`src/rtl/alu_arbiter.sv`:
```
// Round-robin arbiter sharing one ALU between two valid/ready requesters.
// One operation in flight; result returned on an ID-tagged response channel.
module alu_arbiter #(
   parameter int WIDTH = 32,
   parameter int OPW   = 3
) (
   input  logic             clk,
   input  logic             reset,
   input  logic             req0_valid,
   output logic             req0_ready,
   input  logic [WIDTH-1:0] req0_a,
   input  logic [WIDTH-1:0] req0_b,
   input  logic [OPW-1:0]   req0_op,
   input  logic             req1_valid,
   output logic             req1_ready,
   input  logic [WIDTH-1:0] req1_a,
   input  logic [WIDTH-1:0] req1_b,
   input  logic [OPW-1:0]   req1_op,
   output logic             rsp_valid,
   input  logic             rsp_ready,
   output logic             rsp_id,
   output logic [WIDTH-1:0] rsp_result,
   output logic             rsp_zero,
   output logic             rsp_err,
   output logic [WIDTH-1:0] alu_a,
   output logic [WIDTH-1:0] alu_b,
   output logic [OPW-1:0]   alu_control,
   input  logic [WIDTH-1:0] alu_result,
   input  logic             alu_zero
);

   typedef enum logic [1:0] {
      IDLE = 2'd0,
      EXEC = 2'd1,
      RESP = 2'd2
   } state_t;

   state_t           state;
   state_t           state_next;
   logic             prio;
   logic             grant0;
   logic             grant1;
   logic             accept;
   logic [WIDTH-1:0] op_a;
   logic [WIDTH-1:0] op_b;
   logic [OPW-1:0]   op_c;
   logic             op_id;
   logic             op_legal;

   // Grant selection (IDLE only) and next-state logic.
   always_comb begin
      grant0     = 1'b0;
      grant1     = 1'b0;
      state_next = state;
      case (state)
         IDLE: begin
            if (req0_valid && req1_valid) begin
               grant0 = ~prio;
               grant1 = prio;
            end else begin
               grant0 = req0_valid;
               grant1 = req1_valid;
            end
            if (req0_valid || req1_valid) state_next = EXEC;
         end
         EXEC:    state_next = RESP;
         RESP:    if (rsp_ready) state_next = IDLE;
         default: state_next = IDLE;
      endcase
   end

   // Only the op codes the ALU implements are passed through; others flag an error.
   always_comb begin
      op_legal = (op_c == OPW'(0)) || (op_c == OPW'(1)) || (op_c == OPW'(2)) ||
                 (op_c == OPW'(6)) || (op_c == OPW'(7));
   end

   assign accept      = grant0 | grant1;
   assign req0_ready  = grant0 & ~reset;
   assign req1_ready  = grant1 & ~reset;
   assign rsp_valid   = (state == RESP);
   assign alu_a       = op_a;
   assign alu_b       = op_b;
   assign alu_control = op_c;

   // State register.
   always_ff @(posedge clk) begin
      if (reset) state <= IDLE;
      else       state <= state_next;
   end

   // Operand latch on accept, priority update, and response capture in EXEC.
   always_ff @(posedge clk) begin
      if (reset) begin
         prio       <= 1'b0;
         op_a       <= '0;
         op_b       <= '0;
         op_c       <= '0;
         op_id      <= 1'b0;
         rsp_id     <= 1'b0;
         rsp_result <= '0;
         rsp_zero   <= 1'b0;
         rsp_err    <= 1'b0;
      end else begin
         if (accept) begin
            op_a  <= grant1 ? req1_a  : req0_a;
            op_b  <= grant1 ? req1_b  : req0_b;
            op_c  <= grant1 ? req1_op : req0_op;
            op_id <= grant1;
            prio  <= ~grant1;
         end
         if (state == EXEC) begin
            rsp_id <= op_id;
            if (op_legal) begin
               rsp_result <= alu_result;
               rsp_zero   <= alu_zero;
               rsp_err    <= 1'b0;
            end else begin
               rsp_result <= '0;
               rsp_zero   <= 1'b1;
               rsp_err    <= 1'b1;
            end
         end
      end
   end

endmodule

```
`config.mk`:
```
export PLATFORM = ihp-sg13g2
export DESIGN_NAME = alu_arbiter
export DESIGN_NICKNAME = d
export VERILOG_FILES = /design/src/rtl/alu_arbiter.sv
export SDC_FILE = /design/constraint.sdc
export NUM_CORES = 1
export LEC_CHECK = 0
export ABC_AREA = 0
export BUFFER_PORTS_ARGS = -buffer_cell sg13g2_buf_2
export CORE_MARGIN = 24
export CORE_UTILIZATION = 46
export DETAILED_ROUTE_END_ITERATION = 8
export PLACE_DENSITY = 0.79
export SLEW_MARGIN = 20
export SYNTH_ARGS = -nofsm -noshare
export SYNTH_HDL_FRONTEND = slang
export SYNTH_SLANG_ARGS = --single-unit
```
`constraint.sdc`:
```
create_clock -name clk -period 1.27 [get_ports clk]
set_clock_uncertainty 0.05 [all_clocks]
set_input_delay 0.0635 -clock clk [delete_from_list [all_inputs] [get_ports clk]]
set_output_delay 0.0635 -clock clk [all_outputs]
set_load 0.03 [all_outputs]
```
# Word-level counts from Yosys, hierarchy flattened
# Index checks and enable logic that the tools add are counted.
dict set report classes {
  n_eq_ne 8
  mux 13
  bitwise_logic 6
  reduce_logical 9
}
# op n
set op_table {}
lappend op_table {{$mux 32} 3}
lappend op_table {{$eq 3x3->1 const B} 2}
lappend op_table {{$mux 1} 6}
lappend op_table {{$pmux 2 s3} 1}
lappend op_table {{$logic_or 1x1->1} 5}
lappend op_table {{$mux 2} 2}
lappend op_table {{$eq 3x1->1 const B} 1}
lappend op_table {{$eq 3x2->1 const B} 1}
lappend op_table {{$logic_not 3->1} 1}
lappend op_table {{$mux 3} 1}
lappend op_table {{$not 1->1} 3}
lappend op_table {{$and 1x1->1} 2}
lappend op_table {{$eq 2x1->1 const B} 1}
lappend op_table {{$eq 2x2->1 const B} 1}
lappend op_table {{$logic_not 2->1} 1}
lappend op_table {{$ne 2x1->1 const B} 1}
lappend op_table {{$ne 2x2->1 const B} 1}
lappend op_table {{$reduce_and 2->1} 1}
lappend op_table {{$logic_and 1x1->1} 1}
lappend op_table {{$or 1x1->1} 1}
dict set report totals {
  regBits 106
  input_bits 172
  elab_cells 46
}

# Logic depth before layout (Yosys ltp)
# Gate-level depths: netlist of run 1.
dict set report depth {
  word_depth 6
  ltp_mapped 7
  mapped_depth_nobuf 4
}

# Worst setup path after synthesis of run 1
# Ideal clock, no wire load.
dict set report synth_timing {
  path_type {flip-flop to flip-flop}
  start {reg state[1]}
  end {reg op_a[11], in the netlist alu_a[11]}
  setup_time_ns 0.119
  t_arrival_ns 0.858
  slack_ns 0.243
  path_stages_with_launch 7
  path_buffers 2
  path_cell_list {dfrbpq_1 -> nor2_1 -> and4_1 -> buf_2 -> buf_2 -> a22oi_1 -> nand2_1}
}
dict set report synth_via {
  elab_chain_len 3
  elab_cells_between_ends 5
  cone_classes {mux: 3; bitwise: 1; reduce/logical: 1}
}
# element line
set synth_lines {}
lappend synth_lines {{start: declaration} 38} ;# state_t state;
lappend synth_lines {{start signal: assignment} 89} ;# else state <= state_next;
lappend synth_lines {{$logic_not 2->1 *} 55} ;# case (state)
lappend synth_lines {{$mux 1} 55}
lappend synth_lines {{$mux 32 or $or 1x1->1 (tied branches)} {106, 78}}
lappend synth_lines {{end signal: assignment} 106} ;# op_a <= grant1 ? req1_a : req0_a;
lappend synth_lines {{end: declaration} 44} ;# logic [WIDTH-1:0] op_a;
# Every way passes the cells marked *; elsewhere a longest branch is shown, timed or not.
# A chain may end at the register's enable or synchronous reset.

# Worst setup path in the final report of run 1
dict set report layout_timing {
  start {reg state[0]}
  end {reg op_b[27], in the netlist alu_b[27]}
}
dict set report layout_via {
  elab_chain_len 3
  elab_cells_between_ends 5
  cone_classes {mux: 3; bitwise: 1; reduce/logical: 1}
}
# element line
set layout_lines {}
lappend layout_lines {{$logic_not 2->1 *} 55}
lappend layout_lines {{$mux 1} 55}
lappend layout_lines {{$mux 32 or $or 1x1->1 (tied branches)} {107, 78}}
lappend layout_lines {{end signal: assignment} 107} ;# op_b <= grant1 ? req1_b : req0_b;
lappend layout_lines {{end: declaration} 45} ;# logic [WIDTH-1:0] op_b;
# Marks and branches as above.

==> results of run 1 <==
-- stage by stage --
step,hold WS (ns),setup slack [ns]
after floorplan,0.101,0.243
after CTS,0.0105,0.00859
after detailed placement,0.174,0.0906
after global routing,0.0284,-0.0504
final,0.0525,0.0398
after global placement,0.169,0.140
-- area by class of cell --
cell class | count | share of cell area (%)
repair buffers | 516 | 40.0
flip-flops and latches | 106 | 34.3
multi-input cells | 294 | 17.8
tie cells | 106 | 5.07
clock buffers | 17 | 2.58
clock inverters | 6 | 0.215
inverters | 3 | 0.108
-- power breakdown --
group / switching (W) / internal (W) / total [W]
clock network: 0.000866 / 0.000966 / 0.00183
logic: 0.000904 / 0.000815 / 0.00172
registers: 0.000118 / 0.00488 / 0.00499
total: 0.00189 / 0.00666 / 0.00854
-- metal layers --
layer	vias up	GRT usage [%]	routed length, um
Metal5	-	0	0
Metal4	0	3.01	3900
Metal3	427	16.9	12400
Metal2	2970	39.0	19200
Metal1	2765	-	-
-- synth_stat cells --
library cell  instances
and4_1                1
a21oi_1              48
and3_1                2
nor3_1                1
nor4_2                1
tiehi                 1
nand2_1              86
inv_1                 3
buf_4                 4
nor2b_1               3
a22oi_1              99
or2_1                 2
buf_1                13
nor2_1               35
buf_8                 2
a21o_1                2
nand2_2               8
nand3b_1              1
nand2b_1              3
dfrbpq_1            106
o21ai_1               2
buf_2                20
-- worst min-delay path, stage by stage --
cell and delay, ns:
buf_2 0.12, buf_1 0.16, a21oi_1 0.05
-- worst paths after layout --
| check | from | to | slack (ns) | cells after the start |
|---|---|---|---|---|
| setup / recovery | state[0] | alu_b[27] | 0.04 | 7 |
| hold / removal | reset | alu_b[16] | 0.05 | 3 |
| setup reg to reg | state[0] | alu_b[27] | 0.04 | 7 |
| hold reg to reg | op_id | rsp_id | 0.26 | 2 |
-- sequential cells by signal (all words and copies together), names as in the netlist --
name	count
state	2
op_id	1
alu_b	32
alu_control	3
rsp_zero	1
rsp_err	1
alu_a	32
rsp_result	32
prio	1
rsp_id	1
-- what timing repair did --
action | CTS | global route
gates resized for setup | 10 | 19
pin swaps | 3 | 2
setup buffers | 2 | 6
hold buffers | 171 | 0
setup endpoints to repair | 2 | 40
endpoints found under the hold margin | 103 | 0
-- logic make-up (layout without fill, tap and decap cells) --
logic type / Yosys count / in the layout
AOI/OAI and AO/OA: 151 / 151
and+or+nand+nor: 143 / 143
DFF: 106 / 106
buffers and inverters: 42 / 542
other: 1 / 106
==> results.toml, run 1 <==
[status]
outcome = "finished, violations left"
violations = "fanout limit"

[layout]
fin_cells = 1048
final_nets = 1216
fillCellCount = 499
drive_gt1_share_pct = 32.3
final_util_pct = 88.1
final_cell_mix = "buf_2, dlygate4sd3_1, tiehi, dfrbpq_1, a22oi_1"
areaGrowthSynthToFinish_pct = 83.2
n_antenna_cell = 0
finish.instance_area_um2 = 15200
multiInputGateArea_um2 = 2690
regArea_um2 = 5200
final_common_cell = "buf_2"

[logic_synthesis]
muxShareOfSynthArea_pct = 0
netlist_area_um2 = 8280
yosysSeqAreaShare_pct = 62.8
synth_comb_area_leader = "compound AO/OA/AOI/OAI gates"
synth_largest_area_cell = "dfrbpq_1"
synth_xor_area_share_pct = 0
synth.top_cell.area_share_pct = 62.8
postSynthAreaPerCell_um2 = 18.7
synth_compound_area_share_pct = 18.8
synth_simple_gate_area_share_pct = 13.6
synth-seq-cells = 106
synth_area_leaders = "dfrbpq_1, a22oi_1, nand2_1, a21oi_1, nor2_1"
synth_cells = 443
yosysWarnings = 1
netlist-cell-type-count = 22

[worst_setup_path]
critical_path.top_delay_family = "buffers and inverters"
path_max_fanout = 8
max_stage_delay_ns = 0.20
cp-start-kind = "flop"
critPathKind = "flop to flop"
cp.required_ns = 1.42
endpoint_kind = "flop"
path_buf_inv = 3
worstPathCellList = "nor2_2, buf_1, nand2_1, buf_1, buf_1, a22oi_1, a21oi_1"
arrival_ns = 1.38
crit_top_cell = "buf_1"
slowest_stage = "dfrbpq_2"

[die]
num_rows = 34
tap_cells = 0
die_y_um = 182
design.die.area_um2 = 33200
core-area_um2 = 17200
start_util_pct = 48.1
fp.dieW_um = 182
top_level_ports = 277

[route]
dr.pass1.iters = 5
wirelength_um = 35500
ant_nets = 0
route.vias.total = 6162
vias_per_cell = 5.88
drt_iter0_drc = 554
drc = 0
wl_per_cell_um = 33.9

[pwr]
vdd_drop_max_mv = 9.95
p_per_area_nw_per_um2 = 564
total_power_w = 0.00854
p_leak_nw = 298

[clock_tree]
cts_buffer_depth = 2
clock-sinks = 106
cts_root_buffer = "buf_4"
htreeDepth = 4
cts_tree = "done"
cts_made_buffers = 17
clk_latency_ns = 0.33
clkTransAtPathRegs_ns = 0.04

[global_routing]
grt_pass1_vias = 6110
grt_usage_pct = 14.0
grt_max_degree = 17
grt_pass1_wl_um = 50500
antenna_found_initial = 0
overflow = 0

[placed_design]
dpl.hpwl_um = 21600
portBuffers = 276
gp_congestion = 0.615
place_area_um2 = 11700
place_inst = 846

[sta]
setup_tns_ns = 0
final.period_utilization_pct = 96.9
period_needed_ns = 1.23
finalHoldViolations = 0
drv_fanout = 1
setup_viol = 0
maxSlewViolCount = 0
relSlewSlack_pct = 85.6
fmax_ghz = 0.813
rsz0062_at_grt = "yes"
tightest_slew_ns = 0.361

[worst_hold_path]
hold_path_class = "primary input to flop"

[run]
drv_cap = 0
(Power assumes the default switching activity.)
==> run 2: changes to the inputs <==
--- a/config.mk
+++ b/config.mk
@@ -11,6 +11,7 @@
 export CORE_UTILIZATION = 46
 export DETAILED_ROUTE_END_ITERATION = 8
 export PLACE_DENSITY = 0.79
+export REMOVE_ABC_BUFFERS = 1
 export SLEW_MARGIN = 20
 export SYNTH_ARGS = -nofsm -noshare
 export SYNTH_HDL_FRONTEND = slang
==> results.toml, run 2 (synthesized netlist as in run 1, its figures left out) <==
[status]
outcome = "finished, violations left"
violations = "fanout limit"

[die]
start_util_pct = 48.1
tap_cells = 0
top_level_ports = 277
core-area_um2 = 17200
design.die.area_um2 = 33200
die_y_um = 182
num_rows = 34
fp.dieW_um = 182

[global_routing]
antenna_found_initial = 0
overflow = 0
grt_pass1_vias = 6215
grt_max_degree = 17
grt_pass1_wl_um = 51800
grt_usage_pct = 14.4

[clock_tree]
cts_tree = "done"
clock-sinks = 106
cts_buffer_depth = 2
cts_made_buffers = 17
clkTransAtPathRegs_ns = 0.04
htreeDepth = 4
clk_latency_ns = 0.34
cts_root_buffer = "buf_4"

[sta]
period_needed_ns = 1.25
setup_tns_ns = 0
tightest_slew_ns = 0.296
finalHoldViolations = 0
relSlewSlack_pct = 88.2
drv_fanout = 1
maxSlewViolCount = 0
rsz0062_at_grt = "yes"
setup_viol = 0
fmax_ghz = 0.801
final.period_utilization_pct = 98.3

[pwr]
p_leak_nw = 313
total_power_w = 0.00855
p_per_area_nw_per_um2 = 567
vdd_drop_max_mv = 10.7

[route]
metal2_length_um = 17700
route.vias.total = 6299
metal3_length_um = 14400
vias_per_cell = 6.03
dr.pass1.iters = 5
drt_iter0_drc = 677
wirelength_um = 36500
ant_nets = 0
wl_metal4_um = 4350
drc = 0
wl_per_cell_um = 35.0

[layout]
n_antenna_cell = 0
final_util_pct = 87.6
final_nets = 1212
drive_gt1_share_pct = 32.1
final_common_cell = "buf_2"
areaGrowthSynthToFinish_pct = 82.3
finish.instance_area_um2 = 15100
final_cell_mix = "buf_2, dlygate4sd3_1, tiehi, dfrbpq_1, a22oi_1"

[worst_setup_path]
path_max_fanout = 7
cp-start-kind = "flop"
endpoint_kind = "flop"
critPathKind = "flop to flop"
arrival_ns = 1.41
cp.required_ns = 1.44

[placed_design]
gp_congestion = 0.638
dpl.hpwl_um = 22000
portBuffers = 276
place_area_um2 = 11800

[worst_hold_path]
hold_path_class = "primary input to flop"

[run]
drv_cap = 0
[run 2: metrics by stage]
stage | instances | hold slack (ns) | setup slack (ns)
3_5_place_dp | 846 | 0.175 | 0.0646
5_1_grt | 1044 | 0.00899 | -0.0408
6_report | 1044 | 0.0327 | 0.0212
2_1_floorplan | 509 | 0.0662 | -0.857
4_1_cts | 1042 | 0.0452 | 0.00390
3_3_place_gp | 846 | 0.168 | 0.119
[run 2: worst max-delay path, stage by stage, from the launching register on]
cell and delay [ns]:
dfrbpq_2 0.20, or2_1 0.14, nor4_2 0.19, buf_4 0.16, buf_1 0.18, nand2_1 0.13
nand2_1 0.07
[run 2: worst paths after layout]
| kind | startpoint | slack, ns | depth (start not counted) | end |
|---|---|---|---|---|
| max | state[0] | 0.02 | 6 | alu_a[31] |
| min | req0_valid | 0.03 | 4 | alu_b[22] |
| max reg2reg | state[0] | 0.02 | 6 | alu_a[31] |
| min reg2reg | op_id | 0.25 | 2 | rsp_id |
[run 2: final cells by class]
class                      count  area, um^2
multi-input combinational    294        2700
tie                          106         769
clock inverter                 6        32.7
inverter                       3        18.1
fill                         441        2130
clock buffer                  17         392
timing repair buffer         512        5970
sequential                   106        5200
[run 2: report_power, final]
part	internal, W	switching (W)
combinational	0.000809	0.000925
clock	0.000966	0.000844
sequential	0.00488	0.000126
total	0.00665	0.00190
[run 2: what timing repair did]
action	CTS	global route
hold endpoints to repair	103	0
cloned	0	0
setup endpoints to repair	2	39
resized for setup	7	15
setup buffers	3	3
pin swaps	2	3
hold buffers	170	0
[run 2: metal layers]
metal	global-route usage (%)	vias to the layer above	share of wire [%]
Metal5	0	-	0.13
Metal4	3.05	5	12
Metal3	19.6	533	40
Metal2	37.4	3005	48
Metal1	-	2756	-
==> run 3: changes to the inputs <==
--- a/config.mk
+++ b/config.mk
@@ -12,6 +12,7 @@
 export DETAILED_ROUTE_END_ITERATION = 8
 export PLACE_DENSITY = 0.79
 export REMOVE_ABC_BUFFERS = 1
+export SETUP_SLACK_MARGIN = 0.5
 export SLEW_MARGIN = 20
 export SYNTH_ARGS = -nofsm -noshare
 export SYNTH_HDL_FRONTEND = slang
==> results.toml, run 3 <==
[logic_synthesis]
synth_flop_cell = "dfrbpq_1"
synth-seq-cells = 106
synth.most_common_cell = "dfrbpq_1"
synth_area_leaders = "dfrbpq_1, a22oi_1, nand2_1, a21oi_1, nor2_1"
synthTopCellsByCount = "dfrbpq_1, a22oi_1, nand2_1"
synth_xor_area_share_pct = 0
synth_largest_area_cell = "dfrbpq_1"
synth.top_cell.area_share_pct = 62.8
yosysSeqAreaShare_pct = 62.8
synth_comb_area_leader = "compound AO/OA/AOI/OAI gates"
synth_cells = 443
synth_compound_area_share_pct = 18.8
netlist-cell-type-count = 22
yosysWarnings = 1
synth_simple_gate_area_share_pct = 13.6
postSynthAreaPerCell_um2 = 18.7
netlist_area_um2 = 8280
muxShareOfSynthArea_pct = 0

[clock_tree]
clock-sinks = 106
cts_buffer_depth = 2
htreeDepth = 4
cts_root_buffer = "buf_4"
cts_made_buffers = 17

[die]
top_level_ports = 277
die_y_um = 182
num_rows = 34
start_util_pct = 48.1
fp.dieW_um = 182

[status]
outcome = "aborted with a tool error"
last-stage-reached = "global routing (5_1_grt)"
firstError = "[ERROR DPL-0038] Utilization greater than 100%, impossible to legalize"

[sta]
crit_endpoint = "req1_ready"
worst-ep-kind = "output port"

[placed_design]
portBuffers = 276
dpl.hpwl_um = 22000
gp_congestion = 0.638

[global_routing]
grt_max_degree = 17
[run 3: cells by family after synthesis]
kind of cell,count (synthesis)
and+or+nand+nor,143
other,1
buffers and inverters,42
DFF,106
AOI/OAI and AO/OA,151
[run 3: stage by stage]
step	area [um^2]	utilization (%)	worst slack [ns]	TNS, ns	cells
after floorplan	8660	-	-0.857	-42.80	509
after detailed placement	11800	68.3	0.0646	0	846
after CTS	16100	93.4	0.0549	0	1061
after global placement	11800	68.3	0.119	0	846
[run 3: what timing repair did]
action / CTS
endpoints found under the hold margin: 103
resized for setup: 175
hold buffers: 170
endpoints found under the setup margin: 209
setup buffers: 22
pin swaps: 8
==> run 4: changes to the inputs <==
--- a/config.mk
+++ b/config.mk
@@ -8,11 +8,10 @@
 export ABC_AREA = 0
 export BUFFER_PORTS_ARGS = -buffer_cell sg13g2_buf_2
 export CORE_MARGIN = 24
-export CORE_UTILIZATION = 46
+export CORE_UTILIZATION = 40
 export DETAILED_ROUTE_END_ITERATION = 8
-export PLACE_DENSITY = 0.79
+export PLACE_DENSITY_LB_ADDON = 0.15
 export REMOVE_ABC_BUFFERS = 1
-export SETUP_SLACK_MARGIN = 0.5
 export SLEW_MARGIN = 20
 export SYNTH_ARGS = -nofsm -noshare
 export SYNTH_HDL_FRONTEND = slang
==> results.toml, run 4 (synthesized netlist as in run 1, its figures left out) <==
[run]
drv_cap = 0

[status]
outcome = "finished, violations left"
violations = "fanout limit"

[clock_tree]
cts_tree = "done"
cts_buffer_depth = 2
clock-sinks = 106
cts_made_buffers = 17
clkTransAtPathRegs_ns = 0.03
cts_root_buffer = "buf_8"
htreeDepth = 4
clk_latency_ns = 0.30

[route]
route.vias.total = 5542
vias_per_cell = 5.33
dr.pass1.iters = 4
ant_nets = 0
drc = 0
wl_per_cell_um = 29.4
wirelength_um = 30600
drt_iter0_drc = 371

[worst_hold_path]
min_to = "rsp_result[6]"
hold_path_class = "primary input to flop"
hp-start = "reset"
min_path_cells = 3

[pwr]
p_leak_nw = 461
p_per_area_nw_per_um2 = 620
combinationalPowerShare_pct = 17.0
sw_frac_of_total_pct = 20.1
clkPwrFrac_pct = 30.1
vdd_drop_max_mv = 7.39
switchingPower_w = 0.00190
p_int_w = 0.00755
p_seq_share_pct = 52.8

[die]
core-area_um2 = 20100
top_level_ports = 277
fp.dieW_um = 192
start_util_pct = 41.2
die_y_um = 192
design.die.area_um2 = 36800
tap_cells = 0
num_rows = 37

[layout]
n_antenna_cell = 0
final_nets = 1208
drive_gt1_share_pct = 31.5
areaGrowthSynthToFinish_pct = 84.3
regArea_um2 = 5190
final_common_cell = "buf_2"
finish.instance_area_um2 = 15300
multiInputGateArea_um2 = 2680
fillCellCount = 775
fin_cells = 1040
final_cell_mix = "buf_2, dlygate4sd3_1, dfrbpq_1, tiehi, a22oi_1"

[sta]
tightest_slew_ns = 0.300
setup_viol = 0
relSlewSlack_pct = 88.0
final.setup.worst_slack_ns = 0.0729
finalHoldViolations = 0
maxSlewViolCount = 0
final.period_utilization_pct = 94.3
drv_fanout = 1
rsz0062_at_grt = "no"
fmax_ghz = 0.835
period_needed_ns = 1.20

[placed_design]
dpl.hpwl_um = 21400
place_inst = 846
gp_congestion = 0.610
portBuffers = 276
place_area_um2 = 11700
place_ws_ns = 0.114

[worst_setup_path]
critical_path.top_delay_family = "simple AND/OR/NAND/NOR gates"
r2r_end = "alu_b[10]"
path_buf_inv = 2
worst_r2r_path_depth = 6
cp.required_ns = 1.16
path_max_fanout = 5
critPathKind = "flop to output port"
rrSetupSlack_ns = 0.08
arrival_ns = 1.08
cp-start-kind = "flop"
max_stage_delay_ns = 0.20
endpoint_kind = "output port"
reg2reg_from = "state[0]"
slowest_stage = "dfrbpq_1"
worstPathCellList = "or2_1, nor4_2, buf_4, buf_2"

[global_routing]
grt_usage_pct = 11.0
overflow = 0
grt_pass1_vias = 5729
grt_pass1_wl_um = 44100
antenna_found_initial = 0
grt_max_degree = 17
[run 4: per-layer routing]
metal / track usage, % / wire length [um]
Metal5: 0 / 0
Metal4: 1.07 / 2100
Metal2: 28.7 / 16200
Metal3: 15.7 / 12300
[run 4: worst reg2reg max path, stage by stage (launching register included)]
cell	delay, ns
dfrbpq_1	0.20
nor2_1	0.13
and4_2	0.22
buf_1	0.17
buf_4	0.17
a22oi_1	0.09
nand2_1	0.05
[run 4: layout make-up]
cell class / instances / share of cell area [%]
tie: 106 / 5.04
inverter: 3 / 0.107
clock buffer: 17 / 4.91
sequential: 106 / 34.0
clock inverter: 6 / 0.214
multi-input combinational: 294 / 17.6
timing repair buffer: 508 / 38.1
[run 4: metrics by stage]
step | hold slack, ns | total power, W | utilization [%] | TNS (ns)
6_report | 0.0268 | 0.00945 | 76.0 | 0
5_1_grt | 0.0547 | 0.00975 | 76.0 | 0
4_1_cts | 0.0351 | 0.00946 | 76.0 | 0
3_5_place_dp | 0.174 | 0.00627 | 58.3 | 0
3_3_place_gp | 0.169 | 0.00624 | 58.3 | 0
2_1_floorplan | 0.0662 | 0.00561 | - | -42.80
[run 4: repair_timing]
item	4_1_cts	5_1_grt
hold buffers	168	0
endpoints found under the setup margin	2	3
resized for setup	3	1
endpoints found under the hold margin	101	0
pin swaps	2	1
setup buffers	3	0
[run 4: power groups by stage]
stage	registers, W	clock network [W]	logic, W
floorplan	0.00525	0	0.000356
global placement	0.00502	0	0.00122
detailed placement	0.00503	0	0.00124
CTS	0.00499	0.00290	0.00157
global route	0.00501	0.00302	0.00172
finish	0.00499	0.00285	0.00161
[run 4: how the worst max path moves through the flow]
stage | slack [ns] | end | from | cells after the start
finish | 0.07 | req1_ready | state[1] | 4
floorplan | -0.86 | alu_a[0] | state[1] | 4
global placement | 0.14 | alu_a[14] | state[1] | 6
detailed placement | 0.11 | alu_b[4] | state[1] | 6
global route | 0.007 | alu_a[1] | state[1] | 6
CTS | 0.03 | req1_ready | state[1] | 4
